[src/rtl/ras_trace_checker_shadow_stack.sv]
// Circular shadow return-address stack; a push when full overwrites the oldest entry.
module ras_shadow_stack #(
  parameter int ADDR_W = 32,
  parameter int DEPTH  = 16,
  parameter int AW     = 4
) (
  input  logic              clk,
  input  logic              rst,
  input  logic              push,
  input  logic              pop,
  input  logic              clear,
  input  logic [ADDR_W-1:0] push_data,
  output logic [ADDR_W-1:0] top,
  output logic [AW:0]       count,
  output logic              full,
  output logic              empty
);

  logic [ADDR_W-1:0] mem [DEPTH];
  logic [AW-1:0]     wr_ptr;
  logic [AW-1:0]     top_ptr;

  assign top_ptr = wr_ptr - 1'b1;
  assign top     = mem[top_ptr];
  assign full    = (count == (AW+1)'(DEPTH));
  assign empty   = (count == '0);

  always_ff @(posedge clk) begin
    if (!rst && !clear && push) mem[wr_ptr] <= push_data;
  end

  // When full, wr_ptr already sits on the oldest slot, so wrapping overwrites it
  always_ff @(posedge clk) begin
    if (rst || clear) begin
      wr_ptr <= '0;
      count  <= '0;
    end else if (push) begin
      wr_ptr <= wr_ptr + 1'b1;
      if (!full) count <= count + 1'b1;
    end else if (pop && !empty) begin
      wr_ptr <= top_ptr;
      count  <= count - 1'b1;
    end
  end

endmodule

[config.mk]
export PLATFORM = asap7
export DESIGN_NAME = ras_shadow_stack
export DESIGN_NICKNAME = d
export VERILOG_FILES = /design/src/rtl/ras_trace_checker_shadow_stack.sv
export SDC_FILE = /design/constraint.sdc
export NUM_CORES = 1
export LEC_CHECK = 0
export BUFFER_PORTS_ARGS = -buffer_cell BUFx2_ASAP7_75t_R
export CAP_MARGIN = 40
export CORE_ASPECT_RATIO = 0.8
export CORE_MARGIN = 2.5
export CORE_UTILIZATION = 40
export CORNER = WC
export DETAILED_ROUTE_END_ITERATION = 7
export PLACE_DENSITY = 0.54
export SYNTH_ARGS = -nofsm -noshare
export SYNTH_HDL_FRONTEND = slang
export SYNTH_SLANG_ARGS = --single-unit
[constraint.sdc]
# times in ps, capacitances in fF
create_clock -name clk -period 640 [get_ports clk]
set_input_delay 96 -clock clk [delete_from_list [all_inputs] [get_ports clk]]
set_output_delay 96 -clock clk [all_outputs]
set_load 2 [all_outputs]
==> summary.md, run 1 <==
| Metric | Value |
|---|---|
| Status | `finished, violations left` |
| Failing checks | `negative setup slack` |
| Vias per std cell | `7.68` |
| Post-Synthesis Cells | `2815` |
| CTS Sinks | `521` |
| Pin count of the biggest net entering global routing | `66` |
| DRT iter0 DRCs | `between 500 and 600` |
| Fill count | `about 4300` |
| Sw Ratio | `0.255` |
| Switch Pwr | `between 0.0004 and 0.0005 W` |
| CP bufs+invs | `3` |
| Most used DFF post-synth | `DFFHQNx1` |
| Worst VDD drop | `~0.0027 V` |
| CP Capture Type | `primary output` |
| Yosys cell types | `33` |
| Layout Utilization | `0.432` |
| Crit. Startpoint | `wr_ptr[1]` |
| Final setup fails | `32` |
| Setup slack after layout | `-92.8 ps` |
| Diodes inserted | `0` |
| CTS tree | `built` |
| Footprint of the multi-input gates | `170 um^2` |
| Final period utilization | `1.15` |
| Clock share of power | `0.317` |
| Sequential area share after synthesis | `0.428` |
| CP peak stage delay | `139 ps` |
| Dpl cell area | `approximately 350 um^2` |
| Area contributors post-synth | `DFFHQNx1 43%, AO21x1 15%, NOR2x1 13%, OA211x2 7.1%, NAND2x1 5.3%` |
| Remaining DRCs | `0` |
| Avg Inst Size Synth | `0.126 um^2` |
| Gr ovfl total | `0` |
| Vias in the first global route | `around 20000` |
| HP Class | `input pin to flop` |
| Crit-path max FO | `44` |
| I/O pin count | `76` |
| Endpoints failing hold | `0` |
| Critical Path AT | `between 600 and 700 ps` |
| Hpwl dp | `roughly 5100 um` |
| Tot GR Track Use | `0.0790` |
| Register share of total power | `0.494` |
| Max cap viols | `0` |
| Setup crit start kind | `flop` |
| R2R Path Start | `wr_ptr[1]` |
| Commonest non-fill, non-tap cell in the layout | `AO21x1` |
| Crit path cell chain | `BUFx12f > BUFx12f > OA211x2 > OR3x1 > AND3x1 > AO21x1 > BUFx3` |
| First-pass GRT wire length | `~12000 um` |
| DRT Pass-1 Iters | `4` |
| CTS root buffer | `BUFx8` |
| Total chip power | `0.00191 W` |
| Routed WL per cell | `roughly 2.8 um` |
| Slew HR | `0.367` |
| Final critical-path required period | `between 700 and 800 ps` |
| Fmax achieved | `between 1000 and 1500 MHz` |
| Syn_nets | `2853` |
| PwrDens | `a little over 5000 mW/mm^2` |
| Die area | `0.00121 mm^2` |
| Slew @ Worst Pin | `just over 200 ps` |
| Min-delay src | `push_data[11]` |
| Top cell type's share of synthesized area | `0.428` |
| Worst Clk Skew | `13.7 ps` |
| Worst skew pair latency | `around 150 ps` |
| Synthesis Warnings | `1` |
| Post-place setup slack | `36.9 ps` |
| Worst setup path category | `flop to primary output` |
| Gate power share | `0.190` |
| Vias | `23500` |
| TritonCTS Buffers | `30` |
| Commonest non-fill, non-tap cells in the layout | `599 x AO21x1, 519 x DFFHQNx1, 517 x NOR2x1, 224 x INVx1, 215 x OA211x2` |
| Final wirelength | `roughly 8500 um` |
| Storage cell area | `between 150 and 200 um^2` |
| Die Ht | `31.6 um` |
| # rows | `97` |
| Share of layout cells above drive strength 1 | `0.209` |
| Largest area contributor in the netlist | `DFFHQNx1` |
| Crit path max-delay family | `flip-flops` |
| Required time of the critical path | `544 ps` |
| Die Wd | `~38 um` |
| NumNets Final | `between 2000 and 3000` |
| Initial core utilization | `0.407` |
| Pint | `between 0.001 and 0.0015 W` |
| Fin cells | `3058` |
| Slew Viols, Final | `0` |
| Pleak | `a little under 5000 nW` |
| H-tree depth | `1` |
| DP Cell Count | `2964` |
| Most frequent CP cell | `BUFx12f` |
| Port bufs | `75` |
| Antenna Nets Post-Route | `0` |
| Yosys reg bits | `between 500 and 600` |
| GP Congestion | `~0.54` |
| Async SR Flop Fraction | `0` |
| Area Overhead vs Synth | `5.94%` |
| Post-synthesis cell area | `~350 um^2` |
| Unrepaired setup endpoints after global routing | `true` |
| Clock Path Buffers | `3` |
| Worst path slowest cell | `DFFHQNx3` |
| Worst-path clk slew | `approximately 25 ps` |
| Design area | `approximately 380 um^2` |
| Core Region | `roughly 870 um^2` |
## worst register-to-register path, stage by stage (launching register included)
cell	delay [ps]
DFFHQNx3	139
BUFx12f	50
BUFx6f	36
INVx6	28
BUFx12f	40
AND2x2	40
AND4x1	97
BUFx2	86
NOR2x1	34
AO21x1	36
## power by group through the flow
stage / sequential, W / combinational (W) / clock [W]
6_report: 0.000944 / 0.000363 / 0.000606
5_1_grt: 0.000947 / 0.000382 / 0.000636
4_1_cts: 0.000944 / 0.000350 / 0.000613
3_5_place_dp: 0.000969 / 0.000340 / 0
3_3_place_gp: 0.000969 / 0.000338 / 0
2_1_floorplan: 0.000964 / 0.000288 / 0
## worst paths after layout
| path | to | slack (ps) | depth (start not counted) |
|---|---|---|---|
| worst min-delay path | mem[14][11] | 8 | 2 |
| worst max register to register | mem[14][22] | 42 | 9 |
| worst min register to register | mem[9][20] | 104 | 2 |
| worst max-delay path | top[20] | -93 | 7 |
## metal layers
layer / up-vias / GRT usage / wire [um]
M3: 1088 / 0.152 / 3840
M7: - / 0 / 0
M2: 13000 / 0.195 / 3700
M4: 131 / 0.0234 / 765
M1: 9223 / - / -
M5: 0 / 0.0125 / 199
M6: 0 / 0 / 0
## cell type report
class	instances	share of cell area
clock buffer	50	0.0341
timing repair buffer	197	0.0625
sequential	521	0.404
tap	243	0.0188
multi-input combinational	1816	0.451
clock inverter	5	0.00252
inverter	226	0.0267
## through the flow
step                      hold WS, ps  TNS (ps)
after global placement            103         0
after global routing             1.02     -3028
after floorplan                   100         0
final                            8.17     -2412
after CTS                       0.919     -2639
after detailed placement          103         0
## state kept, by name, indices dropped and copies added (netlist names)
signal  cells
count       5
mem       512
wr_ptr      4
## synth_stat cells, types with 2 or more instances
cell type / n
AND2x2: 25
AND3x1: 34
AND4x1: 6
AO21x1: 599
AO21x2: 3
AOI21x1: 2
BUFx12f: 10
BUFx2: 141
BUFx3: 55
BUFx4f: 14
BUFx6f: 32
DFFHQNx1: 521
INVx1: 224
INVx2: 2
NAND2x1: 216
NOR2x1: 517
OA211x2: 215
OA21x2: 33
OA222x2: 3
OA33x2: 4
OAI21x1: 31
OAI22x1: 11
OR2x2: 31
OR3x1: 63
OR4x1: 8
XNOR2x2: 8
## logic make-up (layout without fill, tap and decap cells)
| family | Yosys count | after routing | share of synthesized area |
|---|---|---|---|
| simple gates | 902 | 902 | 0.224 |
| xor+xnor | 9 | 10 | 0.00407 |
| compound gates | 903 | 903 | 0.248 |
| buf+inv | 479 | 478 | 0.0959 |
| flops | 521 | 521 | 0.428 |
| fa+ha+maj | 1 | 1 | 0.000575 |
## repair_timing
action,4_1_cts,5_1_grt
setup endpoints to repair,32,32
setup buffers,14,11
pin swaps,5,21
gates resized for setup,62,78
cloned,1,13
hold buffers,1,0
hold endpoints to repair,2,0
No activity file was read; power rests on OpenSTA's default activity.
==> inputs of run 2 (changes only) <==
Settings changed: MAX_ROUTING_LAYER from default to M5, PLACE_DENSITY 0.54 to default.
==> summary.md, run 2 (synthesized netlist as in run 1, its figures left out) <==
| Metric | Value |
|---|---|
| Status | `finished, violations left` |
| Failing checks | `negative setup slack` |
| Pint | `0.00141 W (-0.54%)` |
| CP Capture Type | `primary output` |
| Hold Crit Depth | `2 (unchanged)` |
| Worst setup path category | `flop to primary output` |
| Sw Ratio | `0.255 (about the same)` |
| HP Class | `input pin to flop` |
| TritonCTS Buffers | `30 (unchanged)` |
| Pin count of the biggest net entering global routing | `62 (-6.1%)` |
| Hpwl dp | `4940 um (-2.6%)` |
| Switch Pwr | `0.000485 W (-0.59%)` |
| Crit path max-delay family | `buffers and inverters` |
| Area Overhead vs Synth | `5.64%` |
| Unrepaired setup endpoints after global routing | `true` |
| Fin cells | `3057 (-0.033%)` |
| Final critical-path required period | `725 ps (-7.87 ps)` |
| Worst Clk Skew | `19.5 ps (+5.80 ps)` |
| H-tree depth | `1 (unchanged)` |
| CTS Sinks | `521 (unchanged)` |
| Most frequent CP cell | `BUFx6f` |
| # rows | `97 (unchanged)` |
| Tot GR Track Use | `0.100 (+0.0215)` |
| Setup crit start kind | `flop` |
| Design area | `375 um^2 (-0.28%)` |
| Biggest regs | `mem: 512 flops, count: 5 flops, wr_ptr: 4 flops` |
| Vias per std cell | `7.71 (+0.43%)` |
| Final setup fails | `32 (unchanged)` |
| Slew HR | `0.402 (+0.0356)` |
| PwrDens | `5070 mW/mm^2 (-0.27%)` |
| Worst-path clk slew | `25 ps (about the same)` |
| Setup slack after layout | `-84.9 ps (+7.87 ps)` |
| Gr ovfl total | `0 (unchanged)` |
| Gate power share | `0.194 (+0.004)` |
| Setup TNS Final | `-2186 ps (+226 ps)` |
| DP Cell Count | `2964 (unchanged)` |
| Critical Path AT | `629 ps (-8 ps)` |
| Worst skew pair latency | `152 ps (+2 ps)` |
| Die Wd | `38.3 um (unchanged)` |
| CP peak stage delay | `99 ps (-40 ps)` |
| Reg2Reg Depth | `9 (unchanged)` |
| Core Region | `871 um^2 (unchanged)` |
| Slew @ Worst Pin | `191 ps (-11.4 ps)` |
| Slew Viols, Final | `0 (unchanged)` |
| Port bufs | `75 (unchanged)` |
| DRT iter0 DRCs | `547 (-1.4%)` |
| First-pass GRT wire length | `12000 um (-1.1%)` |
| Diodes inserted | `0 (unchanged)` |
| Dpl cell area | `352 um^2 (-0.11%)` |
| Register share of total power | `0.497 (+0.003)` |
| Hold-fix buffers at CTS | `0 (-1)` |
| Clock Path Buffers | `3 (unchanged)` |
| Commonest non-fill, non-tap cells in the layout | `598 x AO21x1, 519 x DFFHQNx1, 517 x NOR2x1, 224 x INVx1` |
| Fmax achieved | `1380 MHz (+1.1%)` |
| GP Congestion | `0.592 (+9.1%)` |
| Clock share of power | `0.309 (-0.008)` |
| Footprint of the multi-input gates | `169 um^2 (about the same)` |
| Vias | `23600 (+0.40%)` |
| Share of layout cells above drive strength 1 | `0.208 (-0.00135)` |
| Crit-path max FO | `18 (-59%)` |
| Max cap viols | `0 (unchanged)` |
| Final period utilization | `1.13 (-0.0123)` |
| Largest register FFs | `512 (unchanged)` |
| CTS root buffer | `BUFx8` |
| Required time of the critical path | `544 ps (about the same)` |
| Die area | `0.00121 mm^2 (unchanged)` |
| Final wirelength | `8270 um (-2.7%)` |
| Critical path depth in cells | `9 (+2)` |
| Routed WL per cell | `2.70 um (-2.7%)` |
| Antenna Nets Post-Route | `0 (unchanged)` |
| Worst VDD drop | `0.00232 V (-13%)` |
| Crit path cell chain | `BUFx6f > BUFx12f > BUFx3 > NAND2x1 > OA211x2 > OR3x1 > AO21x1 > AND3x4 > BUFx6f` |
| Pleak | `4850 nW (-0.84%)` |
| Fill count | `4126 (-4.0%)` |
| Commonest non-fill, non-tap cell in the layout | `AO21x1` |
| CP bufs+invs | `4 (+1)` |
| CTS tree | `built` |
| Worst path slowest cell | `DFFHQNx3` |
| I/O pin count | `76 (unchanged)` |
| Reg with most FFs | `mem` |
| DRT Pass-1 Iters | `4 (unchanged)` |
| Remaining DRCs | `0 (unchanged)` |
| Die Ht | `31.6 um (unchanged)` |
| Post-place setup slack | `27.5 ps (-9.33 ps)` |
| Storage cell area | `152 um^2 (unchanged)` |
| Vias in the first global route | `20700 (+1.3%)` |
| Initial core utilization | `0.407 (unchanged)` |
| NumNets Final | `2831 (+0.035%)` |
| Endpoints failing hold | `0 (unchanged)` |
-- run 2: cell count changes in the layout (fill, tap and decap cells not counted), sizes merged --
cell / previous run / this run
BUF: 247 / 249
INV: 229 / 226
-- run 2: cell type report --
class,count,area share
well taps,243,0.0189
clock inverters,2,0.00187
multi-input cells,1816,0.452
flip-flops and latches,521,0.405
repair buffers,198,0.0620
inverters,226,0.0266
clock buffers,51,0.0333
-- run 2: final timing paths --
check,slack [ps],from,endpoint
worst max register to register,59,wr_ptr[1],mem[2][3]
worst min-delay path,7,push_data[23],mem[14][23]
worst min register to register,105,mem[9][2],mem[9][2]
worst max-delay path,-85,wr_ptr[1],top[14]
-- run 2: metrics by stage --
stage                     utilization  power, W  hold WS [ps]
final                           0.430   0.00190          7.34
after global routing            0.430   0.00195          1.50
after CTS                       0.426   0.00190         0.103
after detailed placement        0.404   0.00131           104
after global placement          0.404   0.00131           104
after floorplan                     -   0.00125           100
-- run 2: worst register-to-register path, delay by kind of cell, from the launching register on --
family / cells / stage delay [ps]
buffers and inverters: 5 / 239
flip-flops: 1 / 115
AO/OA/AOI/OAI: 1 / 38
AND/OR/NAND/NOR: 3 / 176
-- run 2: layer usage --
| metal | GRT usage | routed length [um] | part of all wire |
|---|---|---|---|
| M7 | - | 0 | 0 |
| M6 | - | 0 | 0 |
| M5 | 0.0109 | 170 | 0.021 |
| M4 | 0.0203 | 766 | 0.093 |
| M3 | 0.154 | 3840 | 0.46 |
| M2 | 0.188 | 3490 | 0.42 |
-- run 2: power groups by stage --
stage / Sequential, W / Combinational (W) / Clock (W)
detailed placement: 0.000970 / 0.000340 / 0
global route: 0.000948 / 0.000389 / 0.000615
CTS: 0.000945 / 0.000358 / 0.000593
finish: 0.000944 / 0.000370 / 0.000587
floorplan: 0.000964 / 0.000288 / 0
global placement: 0.000969 / 0.000337 / 0
-- run 2: timing repair --
| item | CTS | global route |
|---|---|---|
| setup buffers | 15 | 12 |
| endpoints found under the setup margin | 32 | 32 |
| gates resized for setup | 113 | 55 |
| pin swaps | 7 | 14 |
| gates cloned | 6 | 8 |
| hold endpoints to repair | 0 | 0 |
==> inputs of run 3 (changes only) <==
Settings changed: HOLD_SLACK_MARGIN from default to 10.0, SKIP_CTS_REPAIR_TIMING from default to 1.
==> summary.md, run 3 (synthesized netlist as in run 1, its figures left out) <==
| Metric | Value |
|---|---|
| Status | `finished, violations left` |
| Failing checks | `negative setup slack` |
| # rows | `97 (unchanged)` |
| NumNets Final | `2859 (+0.99%)` |
| CP Capture Type | `primary output` |
| Largest register FFs | `512 (unchanged)` |
| Clock Path Buffers | `3 (unchanged)` |
| Pin count of the biggest net entering global routing | `62 (unchanged)` |
| DRT iter0 DRCs | `588 (+7.5%)` |
| Flop2flop setup slack | `30 ps (-28 ps)` |
| Initial core utilization | `0.407 (unchanged)` |
| Share of layout cells above drive strength 1 | `0.216 (+0.00816)` |
| Hpwl dp | `4940 um (unchanged)` |
| Worst VDD drop | `0.00228 V (-1.9%)` |
| Fin cells | `3085 (+0.92%)` |
| Post-place setup slack | `27.5 ps (unchanged)` |
| Biggest regs | `mem: 512 flops, count: 5 flops, wr_ptr: 4 flops` |
| Slew HR | `0.418 (+0.0155)` |
| Required time of the critical path | `544 ps (about the same)` |
| HP Class | `input pin to flop` |
| Reg2Reg Depth | `10 (+1)` |
| Antenna Nets Post-Route | `0 (unchanged)` |
| Endpoints failing hold | `0 (unchanged)` |
| Vias per std cell | `7.71 (about the same)` |
| First-pass GRT wire length | `11900 um (-1.0%)` |
| Final wirelength | `8330 um (+0.71%)` |
| Commonest non-fill, non-tap cells in the layout | `599 x AO21x1, 519 x DFFHQNx1, 517 x NOR2x1, 224 x INVx1, 215 x OA211x2` |
| Final critical-path required period | `730 ps (+5.27 ps)` |
| Hold Path End | `mem[14][21]` |
| Die area | `0.00121 mm^2 (unchanged)` |
| Diodes inserted | `0 (unchanged)` |
| Slew Viols, Final | `0 (unchanged)` |
| DRT Pass-1 Iters | `4 (unchanged)` |
| Worst setup path category | `flop to primary output` |
| Setup TNS Final | `-2505 ps (-319 ps)` |
| Total chip power | `0.00191 W (+0.38%)` |
| PwrDens | `5040 mW/mm^2 (-0.54%)` |
| DP Cell Count | `2964 (unchanged)` |
| Core Region | `871 um^2 (unchanged)` |
| R2R Path Start | `wr_ptr[1]` |
| CTS Sinks | `521 (unchanged)` |
| Remaining DRCs | `0 (unchanged)` |
| CTS tree | `built` |
| Gr ovfl total | `0 (unchanged)` |
| H-tree depth | `1 (unchanged)` |
| Final hold slack | `18.6 ps (+11.3 ps)` |
| Setup crit start kind | `flop` |
| Pleak | `4930 nW (+1.7%)` |
| Final period utilization | `1.14 (+0.00824)` |
| Port bufs | `75 (unchanged)` |
| Die Ht | `31.6 um (unchanged)` |
| GP Congestion | `0.592 (unchanged)` |
| Fmax achieved | `1370 MHz (-0.72%)` |
| Vias in the first global route | `20700 (-0.42%)` |
| Crit-path max FO | `11 (-7)` |
| I/O pin count | `76 (unchanged)` |
| Reg2reg end | `mem[3][15]` |
| Final setup fails | `32 (unchanged)` |
| Unrepaired setup endpoints after global routing | `true` |
| Max cap viols | `0 (unchanged)` |
| Area Overhead vs Synth | `6.61%` |
| CTS root buffer | `BUFx8` |
| Tot GR Track Use | `0.0993 (-0.00117)` |
| Critical Path AT | `634 ps (+5 ps)` |
| Vias | `23800 (+0.95%)` |
| Worst skew pair latency | `152 ps (about the same)` |
| Worst Clk Skew | `20.4 ps (+0.907 ps)` |
| Reg with most FFs | `mem` |
| Die Wd | `38.3 um (unchanged)` |
| Setup slack after layout | `-90.2 ps (-5.27 ps)` |
| Commonest non-fill, non-tap cell in the layout | `AO21x1` |
| TritonCTS Buffers | `30 (unchanged)` |
| Hold Crit Depth | `2 (unchanged)` |
| Slew @ Worst Pin | `186 ps (-4.97 ps)` |
| Min-delay src | `push_data[21]` |
| Fill count | `4108 (-0.44%)` |
| Routed WL per cell | `2.70 um (-0.20%)` |
| Worst-path clk slew | `25 ps (about the same)` |
## run 3: cell types whose count changed in the layout (fill, tap and decap cells not counted), moves of 2 or more
cell,previous run,this run
BUFx3,42,39
NAND2x2,1,3
NAND2x1,215,213
BUFx12f,17,24
BUFx4f,15,17
BUFx2,83,107
## run 3: worst max-delay path by stage
stage,endpoint,from,slack [ps]
2_1_floorplan,top[13],wr_ptr[2],138
3_3_place_gp,top[29],wr_ptr[1],31
3_5_place_dp,top[29],wr_ptr[1],28
4_1_cts,top[29],wr_ptr[1],-136
5_1_grt,top[29],wr_ptr[1],-103
6_report,top[20],wr_ptr[1],-90
## run 3: routing by layer
metal | wire length [um] | up-vias | GRT usage
M5 | 165 | 0 | 0.0109
M7 | 0 | - | -
M4 | 746 | 127 | 0.0197
M3 | 3880 | 1171 | 0.152
M2 | 3540 | 13200 | 0.187
M1 | - | 9279 | -
M6 | 0 | 0 | -
## run 3: worst max-delay path: stages (launching register included)
cell and delay [ps]:
DFFHQNx3 127, BUFx6f 42, AND3x4 46, XNOR2x2 73, BUFx3 65, AND3x1 49, AO21x1 39, BUFx3 39
## run 3: metrics by stage
step	instance area, um^2	utilization
2_1_floorplan	355	-
3_3_place_gp	352	0.404
3_5_place_dp	352	0.404
4_1_cts	365	0.419
5_1_grt	378	0.434
6_report	378	0.434
## run 3: area by class of cell
class | instances | area [um^2] | area share
multi-input cells | 1816 | 170 | 0.448
flip-flops and latches | 521 | 152 | 0.402
clock buffers | 51 | 12.5 | 0.0330
repair buffers | 226 | 26.6 | 0.0703
well taps | 243 | 7.09 | 0.0187
inverters | 226 | 9.96 | 0.0263
clock inverters | 2 | 0.700 | 0.00185
## run 3: report_power, final
part / switching (W) / leakage, nW / total, W / internal, W
clock network: 0.000267 / 270 / 0.000588 / 0.000321
logic: 0.000165 / 2940 / 0.000376 / 0.000208
registers: 0.0000559 / 1720 / 0.000944 / 0.000887
total: 0.000488 / 4930 / 0.00191 / 0.00142
